`config.mk`:
```
export PLATFORM = asap7
export DESIGN_NAME = clock_gate_ctrl_flat
export DESIGN_NICKNAME = d
export VERILOG_FILES = /design/src/rtl/clock_gate_ctrl_if.sv /design/src/rtl/clock_gate_ctrl.sv /design/src/flat_wrapper.sv
export SDC_FILE = /design/constraint.sdc
export NUM_CORES = 1
export LEC_CHECK = 0
export ABC_AREA = 0
export BUFFER_PORTS_ARGS = -buffer_cell BUFx2_ASAP7_75t_R
export CORE_UTILIZATION = 58
export CORNER = WC
export CTS_BUF_LIST = BUFx16f_ASAP7_75t_R
export DETAILED_ROUTE_END_ITERATION = 16
export PLACE_DENSITY_LB_ADDON = 0.15
export SETUP_SLACK_MARGIN = 5.0
export SKIP_CTS_REPAIR_TIMING = 1
export SYNTH_ARGS = -nofsm -noshare
export SYNTH_HDL_FRONTEND = slang
export SYNTH_SLANG_ARGS = --single-unit
```
`constraint.sdc`:
```
# times in ps, capacitances in fF
create_clock -name clk -period 660 [get_ports clk]
set_clock_uncertainty 5 [all_clocks]
set_input_delay 99 -clock clk [delete_from_list [all_inputs] [get_ports clk]]
set_output_delay 99 -clock clk [all_outputs]
set_load 3 [all_outputs]
```
`src/rtl/clock_gate_ctrl_if.sv`:
```
// Activity handshake between upstream logic and the clock-gate controller.
// Upstream drives requests and overrides; the controller answers with ready.
interface clock_gate_ctrl_if;
  logic act_req;
  logic act_ready;
  logic domain_busy;
  logic force_on;

  modport master (
    output act_req,
    output domain_busy,
    output force_on,
    input  act_ready
  );

  modport slave (
    input  act_req,
    input  domain_busy,
    input  force_on,
    output act_ready
  );
endinterface

```
`src/rtl/clock_gate_ctrl.sv`:
```
// Enable-side controller for a gated clock domain: idle gate-off,
// fixed wake latency before ready, saturating gated-cycle counter.
module clock_gate_ctrl #(
  parameter int IDLE_CYCLES = 16,
  parameter int WAKE_CYCLES = 2,
  parameter int CNT_W       = 32
) (
  input  logic             clk,
  input  logic             rst_n,
  clock_gate_ctrl_if.slave act,
  input  logic             cnt_clr,
  output logic             gate_en,
  output logic [CNT_W-1:0] gated_cnt
);

  localparam int IW = $clog2(IDLE_CYCLES + 1);
  localparam int WW = $clog2(WAKE_CYCLES + 1);

  localparam logic [IW-1:0] IDLE_LAST =
    IW'(IDLE_CYCLES - 1);
  localparam logic [WW-1:0] WAKE_LAST =
    WW'(WAKE_CYCLES - 1);

  typedef enum logic [1:0] {
    ST_WAKE = 2'd0,
    ST_ON   = 2'd1,
    ST_OFF  = 2'd2
  } state_t;

  state_t        state_q;
  state_t        state_d;
  logic [IW-1:0] idle_cnt;
  logic [IW-1:0] idle_d;
  logic [WW-1:0] wake_cnt;
  logic [WW-1:0] wake_d;
  logic          idle;
  logic          cnt_sat;

  assign idle = !act.act_req
             && !act.domain_busy
             && !act.force_on;

  assign cnt_sat = &gated_cnt;

  // Enables decode registered state only, so no input can glitch them.
  assign gate_en       = (state_q != ST_OFF);
  assign act.act_ready = (state_q == ST_ON);

  // State and counter registers; reset lands in WAKE with clock running.
  always_ff @(posedge clk or negedge rst_n) begin
    if (!rst_n) begin
      state_q  <= ST_WAKE;
      idle_cnt <= '0;
      wake_cnt <= '0;
    end else begin
      state_q  <= state_d;
      idle_cnt <= idle_d;
      wake_cnt <= wake_d;
    end
  end

  // Next-state logic: WAKE runs to completion, ON counts idle, OFF waits.
  always_comb begin
    state_d = state_q;
    idle_d  = idle_cnt;
    wake_d  = wake_cnt;
    unique case (state_q)
      ST_WAKE: begin
        wake_d = wake_cnt + 1'b1;
        if (wake_cnt == WAKE_LAST) begin
          state_d = ST_ON;
          idle_d  = '0;
        end
      end
      ST_ON: begin
        if (!idle) begin
          idle_d = '0;
        end else if (idle_cnt == IDLE_LAST) begin
          state_d = ST_OFF;
        end else begin
          idle_d = idle_cnt + 1'b1;
        end
      end
      ST_OFF: begin
        if (!idle) begin
          state_d = ST_WAKE;
          wake_d  = '0;
        end
      end
      default: begin
        state_d = ST_WAKE;
        wake_d  = '0;
      end
    endcase
  end

  // Gated-cycle counter; clear beats increment, holds at all-ones.
  always_ff @(posedge clk or negedge rst_n) begin
    if (!rst_n) begin
      gated_cnt <= '0;
    end else if (cnt_clr) begin
      gated_cnt <= '0;
    end else if (state_q == ST_OFF && !cnt_sat) begin
      gated_cnt <= gated_cnt + 1'b1;
    end
  end

endmodule

```
`src/flat_wrapper.sv`:
```
// flat-port wrapper written by rule: the top's interface ports become plain ports
module clock_gate_ctrl_flat 
#(
  parameter int IDLE_CYCLES = 16,
  parameter int WAKE_CYCLES = 2,
  parameter int CNT_W       = 32
)
  (clk, rst_n, cnt_clr, gate_en, gated_cnt, act_act_req, act_domain_busy, act_force_on, act_act_ready);
  clock_gate_ctrl_if act_i ();
  input  logic clk;
  input  logic rst_n;
  input  logic cnt_clr;
  output logic gate_en;
  output logic [CNT_W-1:0] gated_cnt;
  input wire logic [$bits(act_i.act_req)-1:0] act_act_req;
  input wire logic [$bits(act_i.domain_busy)-1:0] act_domain_busy;
  input wire logic [$bits(act_i.force_on)-1:0] act_force_on;
  output wire logic [$bits(act_i.act_ready)-1:0] act_act_ready;
  assign act_i.act_req = act_act_req;
  assign act_i.domain_busy = act_domain_busy;
  assign act_i.force_on = act_force_on;
  assign act_act_ready = act_i.act_ready;
  clock_gate_ctrl #(.IDLE_CYCLES(IDLE_CYCLES), .WAKE_CYCLES(WAKE_CYCLES), .CNT_W(CNT_W)) u_core (.clk(clk), .rst_n(rst_n), .act(act_i), .cnt_clr(cnt_clr), .gate_en(gate_en), .gated_cnt(gated_cnt));
endmodule
```
==> results of run 1 <==
==> power by group <==
group	internal, mW	switching (mW)
registers	0.0362	0.00232
clock network	0.0413	0.0214
logic	0.00562	0.00776
total	0.0831	0.0315
==> Yosys cell counts <==
cell type / instances
OR5x1: 10
OA31x2: 2
TIEHIx1: 1
AND2x2: 4
INVx2: 1
NOR2x1: 11
AOI21x1: 9
OR4x1: 19
DFFASRHQNx1: 41
INVx1: 45
NAND2x1: 5
BUFx3: 3
AND3x1: 11
OR3x1: 26
AOI221x1: 10
AO22x1: 2
OAI21x1: 8
AO31x2: 1
AO21x1: 18
OR2x2: 6
NOR3x1: 7
AND5x1: 1
OA21x2: 15
BUFx2: 15
OA211x2: 7
XNOR2x2: 2
BUFx6f: 3
AND4x1: 4
==> per-stage QoR <==
stage / utilization / cell area [um^2] / cells / setup slack (ps)
floorplan: - / 40.6 / 327 / 174
global placement: 0.662 / 43.7 / 408 / 149
detailed placement: 0.662 / 43.7 / 408 / 144
CTS: 0.688 / 45.4 / 415 / 144
global route: 0.688 / 45.4 / 415 / 133
finish: 0.688 / 45.4 / 415 / 140
==> state kept, by name, summed over array words and instances (netlist names) <==
register          flops
u_core.gated_cnt     32
u_core.idle_cnt       5
u_core.wake_cnt       2
u_core.state_q        2
==> layout by cell type, fill, tap and decap left out, types with 2 or more instances in the layout <==
| cell type | instances |
|---|---|
| INVx1 | 46 |
| BUFx2 | 41 |
| DFFASRHQNx1 | 41 |
| TIEHIx1 | 41 |
| OR3x1 | 26 |
| OR4x1 | 19 |
| AO21x1 | 18 |
| OA21x2 | 15 |
| NOR2x1 | 11 |
| AND3x1 | 11 |
| OR5x1 | 10 |
| AOI221x1 | 10 |
| AOI21x1 | 9 |
| OAI21x1 | 8 |
| NOR3x1 | 7 |
| OA211x2 | 7 |
| OR2x2 | 6 |
| NAND2x1 | 5 |
| BUFx16f | 5 |
| AND2x2 | 4 |
| AND4x1 | 4 |
| INVx2 | 2 |
| OA31x2 | 2 |
| XNOR2x2 | 2 |
| AO22x1 | 2 |
==> worst min path at each step <==
stage                     slack, ps               start                  end  depth (start not counted)
after floorplan                  66               rst_n  u_core.gated_cnt[0]                          0
after global placement           77  u_core.idle_cnt[4]   u_core.idle_cnt[4]                          1
after detailed placement         77  u_core.idle_cnt[4]   u_core.idle_cnt[4]                          1
after CTS                        77  u_core.idle_cnt[4]   u_core.idle_cnt[4]                          1
after global routing             79               rst_n  u_core.gated_cnt[4]                          1
final                            76               rst_n  u_core.gated_cnt[5]                          1
==> area by class of cell <==
class	instances	area share
Tie cell	41	0.0395
Inverter	46	0.0446
Multi-Input combinational cell	178	0.429
Clock buffer	5	0.0353
Timing Repair Buffer	42	0.0690
Clock inverter	2	0.00225
Sequential cell	41	0.342
Tap cell	60	0.0385
==> per-layer routing <==
metal	vias to the layer above	global-route usage	routed length (um)
M1	1113	-	-
M2	1665	0.205	283
M3	183	0.199	395
M4	34	0.0242	66
M5	0	0.0269	28
M6	0	0	0
M7	-	0	0
==> cell families after synthesis <==
| group | Yosys count | synth area share |
|---|---|---|
| AND/OR/NAND/NOR | 104 | 0.264 |
| AO/OA/AOI/OAI | 72 | 0.228 |
| XOR/XNOR | 2 | 0.00825 |
| other | 1 | 0.00113 |
| flip-flops | 41 | 0.400 |
| buffers and inverters | 67 | 0.0983 |
==> metrics.txt, run 1 <==
status=finished, final reports clean; Final Cycle Share=0.787; Site Rows=30; Max-slew headroom=0.342; Static Leak=473 nW; Slowest cell on crit path=DFFASRHQNx1; Worst Tran Pin Value=211 ps; Seq cells post-synth=41; final hold slack=about 76 ps; share of cells above drive strength 1=0.242; max cap viols=0; post-synth design cell area=38.9 um^2; worst reg2reg endpoint=u_core.gated_cnt[22]; CP Launch Point=u_core.gated_cnt[0]; cell depth of the worst flop-to-flop path=5; top post-synthesis cells by area=DFFASRHQNx1 40%, OR3x1 5.9%, AOI221x1 5.3%; Most common cell on crit path=OR3x1; First-pass DRT Iterations=4; pwr dens=~2500 mW/mm^2; Clock Root Buffer=BUFx16f; Final #Nets=about 360; pin count of the biggest net entering global routing=28; residual overflow from global routing=0; Critical Path, Cell by Cell=OR3x1, OR5x1, OA31x2, OR3x1, OA211x2; post-synth cell types=28; CP Capture Type=register; worst setup path class=register to register; WP depth=5; FF-to-FF setup slack=around 140 ps; die span in y=10.2 um; HPWL after DPL=578 um; footprint of the multi-input gates=19.5 um^2; CP required=699 ps; final hold violation count=0; Max Slew Vio Count=0; CP endpoint=u_core.gated_cnt[22]; Clock transition at path regs=15 ps; Hold Crit Class=input port to asynchronous set/reset pin; Antenna Cells=0; initial drt markers=66; Die W=10.2 um; Core Footprint=approximately 66 um^2; first-pass GRT wire length=1240 um; GPL Wtd Cong=0.579; final wirelength=about 770 um; Fill cells=365; Ports=40; sequential fraction of the synthesis area=0.400; CP arrival=559 ps; GRT Util Overall=0.0937; clock buffer depth=2; worst skew pair latency=roughly 56 ps; CP bufs+invs=0; vias in the first global route=2782; final setup vio count=0; f_max=1.92 GHz; CTS buffer count=5; TritonCTS clock tree=done; die footprint=104 um^2; Avg Cell Area, Syn=~0.14 um^2; CTS H-tree lvls=2; initial core utilization=0.589; sum of negative setup slack=0 ps; Peak VDD IR=1.20 mV; Final Power=0.115 mW; via count=2995; Max FO, Critical Path=16; Worst path max stage delay=126 ps; Remaining DRCs=0; CTS sink cnt=41; share of the synthesized area in the top cell type=0.400; FF/Latch Area=15.5 um^2; leading area contributor after synthesis=DFFASRHQNx1; Area Overhead vs Synth=16.8%; RSZ-0062 raised after global routing=no; buffers added on ports=39; CP Launch Type=register; Syn. warnings=1; Via density=a little over 7; Cells after Synth=287; antenna-violating nets left=0; delay-heaviest family, CP=simple AND/OR/NAND/NOR gates; post-layout min period=520 ps; drt wl/cell=1.87 um; RR Startpoint=u_core.gated_cnt[0]
Note: power is estimated with default switching activity, not from simulation.
==> run 2, diff against run 1 <==
--- a/config.mk
+++ b/config.mk
@@ -5,9 +5,9 @@
 export SDC_FILE = /design/constraint.sdc
 export NUM_CORES = 1
 export LEC_CHECK = 0
-export ABC_AREA = 0
+export ABC_AREA = 1
 export BUFFER_PORTS_ARGS = -buffer_cell BUFx2_ASAP7_75t_R
-export CORE_UTILIZATION = 58
+export CORE_UTILIZATION = 54
 export CORNER = WC
 export CTS_BUF_LIST = BUFx16f_ASAP7_75t_R
 export DETAILED_ROUTE_END_ITERATION = 16
==> constraint.sdc (replaced) <==
# times in ps, capacitances in fF
create_clock -name clk -period 440 [get_ports clk]
set_clock_uncertainty 5 [all_clocks]
set_input_delay 66 -clock clk [delete_from_list [all_inputs] [get_ports clk]]
set_output_delay 66 -clock clk [all_outputs]
set_load 3 [all_outputs]
==> run 2 against run 1 <==
Compared with the run above: first-iteration DRC count shrank 1.5%; sequential share of layout area down 8.2 points; largest cell class unchanged; non-clock buffer count grew 56; cell count is 39% higher; global-route usage up 0.25 points; clock-buffer cell count did not move; critical path type unchanged; sequential cell count did not move; routed wire length is 24% higher.
==> metrics.txt, run 2 <==
status=finished, final reports clean; share of the synthesized area in the top cell type=0.327; Max Slew Vio Count=0; final wirelength=between 900 and 1000 um; initial drt markers=65; CP required=456 ps; pwr dens=2950 mW/mm^2; fraction of registers with async set/reset=1.00; first-pass GRT wire length=roughly 1600 um; cell with the most instances after synthesis=NAND2x1; highest metal used=M5; final hold slack=33.1 ps; via count=3518; Clock transition at path regs=about 15 ps; Core Footprint=85.8 um^2; Worst Tran Pin Value=153 ps; top post-synthesis cells by area=DFFASRHQNx1 33%, NAND2x1 13%, OAI21x1 11%; worst skew pair latency=55 ps; worst setup path class=register to register; CP Capture Type=register; Avg Cell Area, Syn=0.127 um^2; CTS H-tree lvls=2; P_sw=between 0.05 and 0.06 mW; Static Leak=662 nW; GRT Util Overall=0.0961; wire length on M3=484 um; Via density=6.12; Final Cycle Share=0.961; drt wl/cell=between 1.5 and 2 um; Final #Nets=514; Setup WS pre-CTS=-0.670 ps; CP arrival=439 ps; antenna-violating nets left=0; RSZ-0062 raised after global routing=no; Fill cells=495; Clock Root Buffer=BUFx16f; GPL Wtd Cong=0.570; Max-slew headroom=0.521; switch share=0.288; TritonCTS clock tree=done; die footprint=130 um^2; CTS sink cnt=41; buffers added on ports=39; Die W=11.4 um; DRT M2 WL=~370 um; Max FO, Critical Path=5; FF/Latch Area=approximately 16 um^2; commonest non-fill, non-tap cell in the layout=BUFx2; Antenna Cells=0; final setup vio count=0; post-route setup slack=17.1 ps; Cells after Synth=374; initial core utilization=0.554; leading area contributor after synthesis=DFFASRHQNx1; RR Startpoint=u_core.gated_cnt[12]; post-layout min period=423 ps; Remaining DRCs=0; Hold Crit Class=input port to asynchronous set/reset pin; Syn. warnings=1; Site Rows=34; post-synth cell types=23; die span in y=about 11 um; Ports=40; Commonest cells post-synth=68 x NAND2x1, 59 x NOR2x1, 56 x INVx1; Int Power=about 0.12 mW; f_max=around 2.4 GHz; First-pass DRT Iterations=4; post-synth design cell area=around 48 um^2; Largest register FFs=32; sequential power share=0.320; CP Launch Point=u_core.gated_cnt[12]; Peak VDD IR=1.90 mV; Final Power=roughly 0.18 mW; M4 routed WL=89 um; Reg with most FFs=u_core.gated_cnt; clock buffer depth=2; most frequent cells in the layout=89 x BUFx2, 65 x NAND2x1, 59 x NOR2x1, 54 x INVx1, 45 x OAI21x1; Largest regs=u_core.gated_cnt: 32 flops, u_core.idle_cnt: 5 flops; residual overflow from global routing=0; sequential fraction of the synthesis area=0.327; combinational fraction of design power=0.144; vias in the first global route=3313; max cap viols=0; CP Launch Type=register; predominant post-synthesis flop cell=DFFASRHQNx1; clock share of power=0.536; CTS buffer count=5; pin count of the biggest net entering global routing=24; final hold violation count=0; HPWL after DPL=779 um; Area Overhead vs Synth=25.5%; footprint of the multi-input gates=between 20 and 30 um^2; Seq cells post-synth=approximately 40; share of cells above drive strength 1=0.276
## run 2: changes by cell type in the layout (fill, tap and decap cells not counted), sizes merged, moves of 7 or more
cell | previous run | this run
NAND2 | 5 | 71
BUF | 47 | 103
NOR2 | 11 | 61
OAI21 | 8 | 45
NAND3 | 0 | 30
OR3 | 26 | 4
OR4 | 19 | 0
AO21 | 18 | 6
AOI221 | 10 | 0
INV | 48 | 58
OR5 | 10 | 0
XOR2 | 0 | 9
OA21 | 15 | 8
OA211 | 7 | 0
## run 2: final timing paths
kind                                         to  slack [ps]  depth (start not counted)
setup reg to reg           u_core.gated_cnt[16]          17                          9
hold reg to reg              u_core.idle_cnt[4]          77                          1
max in group asynchronous   u_core.gated_cnt[4]         270                          2
hold / removal             u_core.gated_cnt[23]          33                          1
setup / recovery           u_core.gated_cnt[16]          17                          9
min in group clk           u_core.gated_cnt[14]          50                          2
## run 2: cells by family after synthesis
kind of cell           after synthesis  share of synthesized area
other                                1                   0.000920
AND/OR/NAND/NOR                    179                      0.383
XOR/XNOR                            10                     0.0337
flip-flops                          41                      0.327
buffers and inverters               68                     0.0755
AO/OA/AOI/OAI                       75                      0.180
## run 2: routing by layer
metal / track usage / up-vias
M7: 0 / -
M6: 0 / 0
M5: 0.0175 / 0
M4: 0.0265 / 22
M3: 0.199 / 179
M2: 0.224 / 1922
M1: - / 1395
## run 2: worst max-delay path: stages (launching register included)
cell and delay [ps]:
DFFASRHQNx1 95, NOR2x1 33, NAND2x1 34, NOR2x1 32
NAND2x2 27, OAI21x1 35, NAND2x2 40, BUFx4f 44
NOR2x1 21, NOR2x1 19
## run 2: metrics by stage
| stage | TNS (ps) | cells | area [um^2] | util |
|---|---|---|---|---|
| floorplan | -953 | 414 | 49.3 | - |
| detailed placement | -0.670 | 564 | 57.3 | 0.669 |
| global placement | 0 | 564 | 57.3 | 0.669 |
| finish | 0 | 575 | 59.6 | 0.696 |
| global route | 0 | 575 | 59.6 | 0.696 |
| CTS | 0 | 570 | 59.0 | 0.688 |
## run 2: cell type report
type | instances | share of cell area
clock buffer | 5 | 0.0269
clock inverter | 1 | 0.000978
inverter | 57 | 0.0435
multi-input combinational | 264 | 0.478
sequential | 41 | 0.261
tap | 68 | 0.0332
tie | 41 | 0.0301
timing repair buffer | 98 | 0.126
## run 2: power groups by stage
stage	clock network, mW	logic (mW)	registers [mW]
after CTS	0.0956	0.0252	0.0564
after floorplan	0	0.0167	0.0583
final	0.0945	0.0254	0.0564
after detailed placement	0	0.0252	0.0573
after global routing	0.0981	0.0268	0.0565
after global placement	0	0.0250	0.0572
==> run 3, diff against run 2 <==
--- a/config.mk
+++ b/config.mk
@@ -7,10 +7,12 @@
 export LEC_CHECK = 0
 export ABC_AREA = 1
 export BUFFER_PORTS_ARGS = -buffer_cell BUFx2_ASAP7_75t_R
+export CORE_ASPECT_RATIO = 0.9
 export CORE_UTILIZATION = 54
 export CORNER = WC
 export CTS_BUF_LIST = BUFx16f_ASAP7_75t_R
 export DETAILED_ROUTE_END_ITERATION = 16
+export GPL_TIMING_DRIVEN = 0
 export PLACE_DENSITY_LB_ADDON = 0.15
 export SETUP_SLACK_MARGIN = 5.0
 export SKIP_CTS_REPAIR_TIMING = 1
==> run 3 against run 2 <==
Compared with the run above: the flow now finishes with violations (setup timing); hold slack improved by 8.4 ps; sequential cell count did not move; clock-buffer cell count stayed put; largest cell class unchanged; total power increased by 6.2%; combinational power grew 8.7%; worst setup slack got worse by 45 ps; largest power group unchanged.
==> metrics.txt, run 3 (synthesis gave the netlist of run 2 again) <==
Largest register FFs=32; worst setup path class=register to register; die footprint=130 um^2; final hold slack=approximately 42 ps; RSZ-0062 raised after global routing=yes; sum of negative setup slack=-623 ps; Final Cycle Share=1.06; Via density=6.26; clock buffer depth=2; CTS buffer count=5; placed cell area=53.9 um^2; CTS sink cnt=41; First-pass DRT Iterations=3; f_max=2.14 GHz; Setup WS pre-CTS=-102 ps; worst skew pair latency=57 ps; fin area=61.7 um^2; CTS H-tree lvls=2; via count=3699; share of cells above drive strength 1=0.302; Worst Tran Pin Value=281 ps; Largest regs=u_core.gated_cnt: 32 flops, u_core.idle_cnt: 5 flops; antenna-violating nets left=0; residual overflow from global routing=0; post-layout min period=468 ps; Remaining DRCs=0; die span in y=10.9 um; final setup vio count=28; WHS Path Cells=2; wire length on M3=roughly 530 um; M4 routed WL=between 100 and 150 um; most frequent cells in the layout=103 x BUFx2, 66 x NAND2x1, 58 x NOR2x1, 55 x INVx1, 45 x OAI21x1; CP Launch Type=register; final hold violation count=0; Static Leak=705 nW; Max Slew Vio Count=0; initial core utilization=0.560; first-pass GRT wire length=1530 um; Site Rows=32; TritonCTS clock tree=done; CP required=457 ps; commonest non-fill, non-tap cell in the layout=BUFx2; CP arrival=485 ps; Ports=40; failing checks=setup timing; max cap viols=0; Antenna Cells=0; Core Footprint=between 80 and 90 um^2; HPWL after DPL=733 um; final wirelength=1050 um; Clock Root Buffer=BUFx16f; Clock transition at path regs=roughly 17 ps; Inst Count DP=516; drt wl/cell=~1.8 um; GPL Wtd Cong=0.592; Area Overhead vs Synth=29.8%; pwr dens=about 3000 mW/mm^2; Peak VDD IR=2.11 mV; Final #Nets=532; GRT Util Overall=0.0922; Hold Crit Class=input port to register; post-route setup slack=-27.6 ps; Max FO, Critical Path=10; status=finished with violations; pin count of the biggest net entering global routing=42; final non-filler cell total=591; Die W=11.9 um; vias in the first global route=3142; Reg with most FFs=u_core.gated_cnt; initial drt markers=56; DRT M2 WL=385 um; CP Capture Type=register; Max-slew headroom=0.122; cell depth of the worst flop-to-flop path=10; buffers added on ports=38
==> run 3: cell types whose count changed in the layout (fill, tap and decap cells not counted), moves of 2 or more <==
cell	delta
INVx4	+2
BUFx12f	+4
INVx2	-2
BUFx2	+14
==> run 3: cell type report <==
| cell class | instances | area (um^2) |
|---|---|---|
| clock buffer | 5 | 1.60 |
| multi-input combinational | 264 | 28.5 |
| timing repair buffer | 105 | 8.03 |
| tie | 41 | 1.79 |
| fill | 448 | 23.2 |
| clock inverter | 3 | 0.262 |
| sequential | 41 | 15.5 |
| tap | 64 | 1.87 |
| buffer | 11 | 1.52 |
| inverter | 57 | 2.57 |
==> run 3: report_power, final <==
part           switching (mW)  leakage, nW  internal [mW]
combinational          0.0162          585         0.0108
clock                  0.0381         39.6         0.0641
sequential            0.00278         80.4         0.0544
==> run 3: layer usage <==
layer	vias up	share of wire	track usage
M1	1433	-	-
M2	2009	0.37	0.228
M3	232	0.50	0.178
M4	25	0.11	0.0237
M5	0	0.023	0.0224
M6	0	0	0
M7	-	0	0
==> run 3: path summary, 6_finish.rpt <==
path / startpoint / end / slack, ps
max in group asynchronous: rst_n / u_core.gated_cnt[22] / 309
min: cnt_clr / u_core.gated_cnt[11] / 42
max reg2reg: u_core.gated_cnt[4] / u_core.gated_cnt[22] / -28
max: u_core.gated_cnt[4] / u_core.gated_cnt[22] / -28
min in group asynchronous: rst_n / u_core.gated_cnt[9] / 64
min reg2reg: u_core.idle_cnt[4] / u_core.idle_cnt[4] / 75
==> run 3: through the flow <==
| stage | utilization | total power, mW |
|---|---|---|
| floorplan | - | 0.0750 |
| finish | 0.727 | 0.187 |
| global placement | 0.635 | 0.0805 |
| global route | 0.727 | 0.192 |
| detailed placement | 0.635 | 0.0809 |
| CTS | 0.657 | 0.183 |
==> run 3: critical path, cell delays in order, from the launching register on <==
cell	delay (ps)
DFFASRHQNx1	121
NOR2x1	36
NAND2x1	26
NOR2x2	31
NAND2x2	26
OAI21x1	43
BUFx3	40
BUFx6f	30
BUFx12f	33
NAND3x1	19
OAI21x1	15
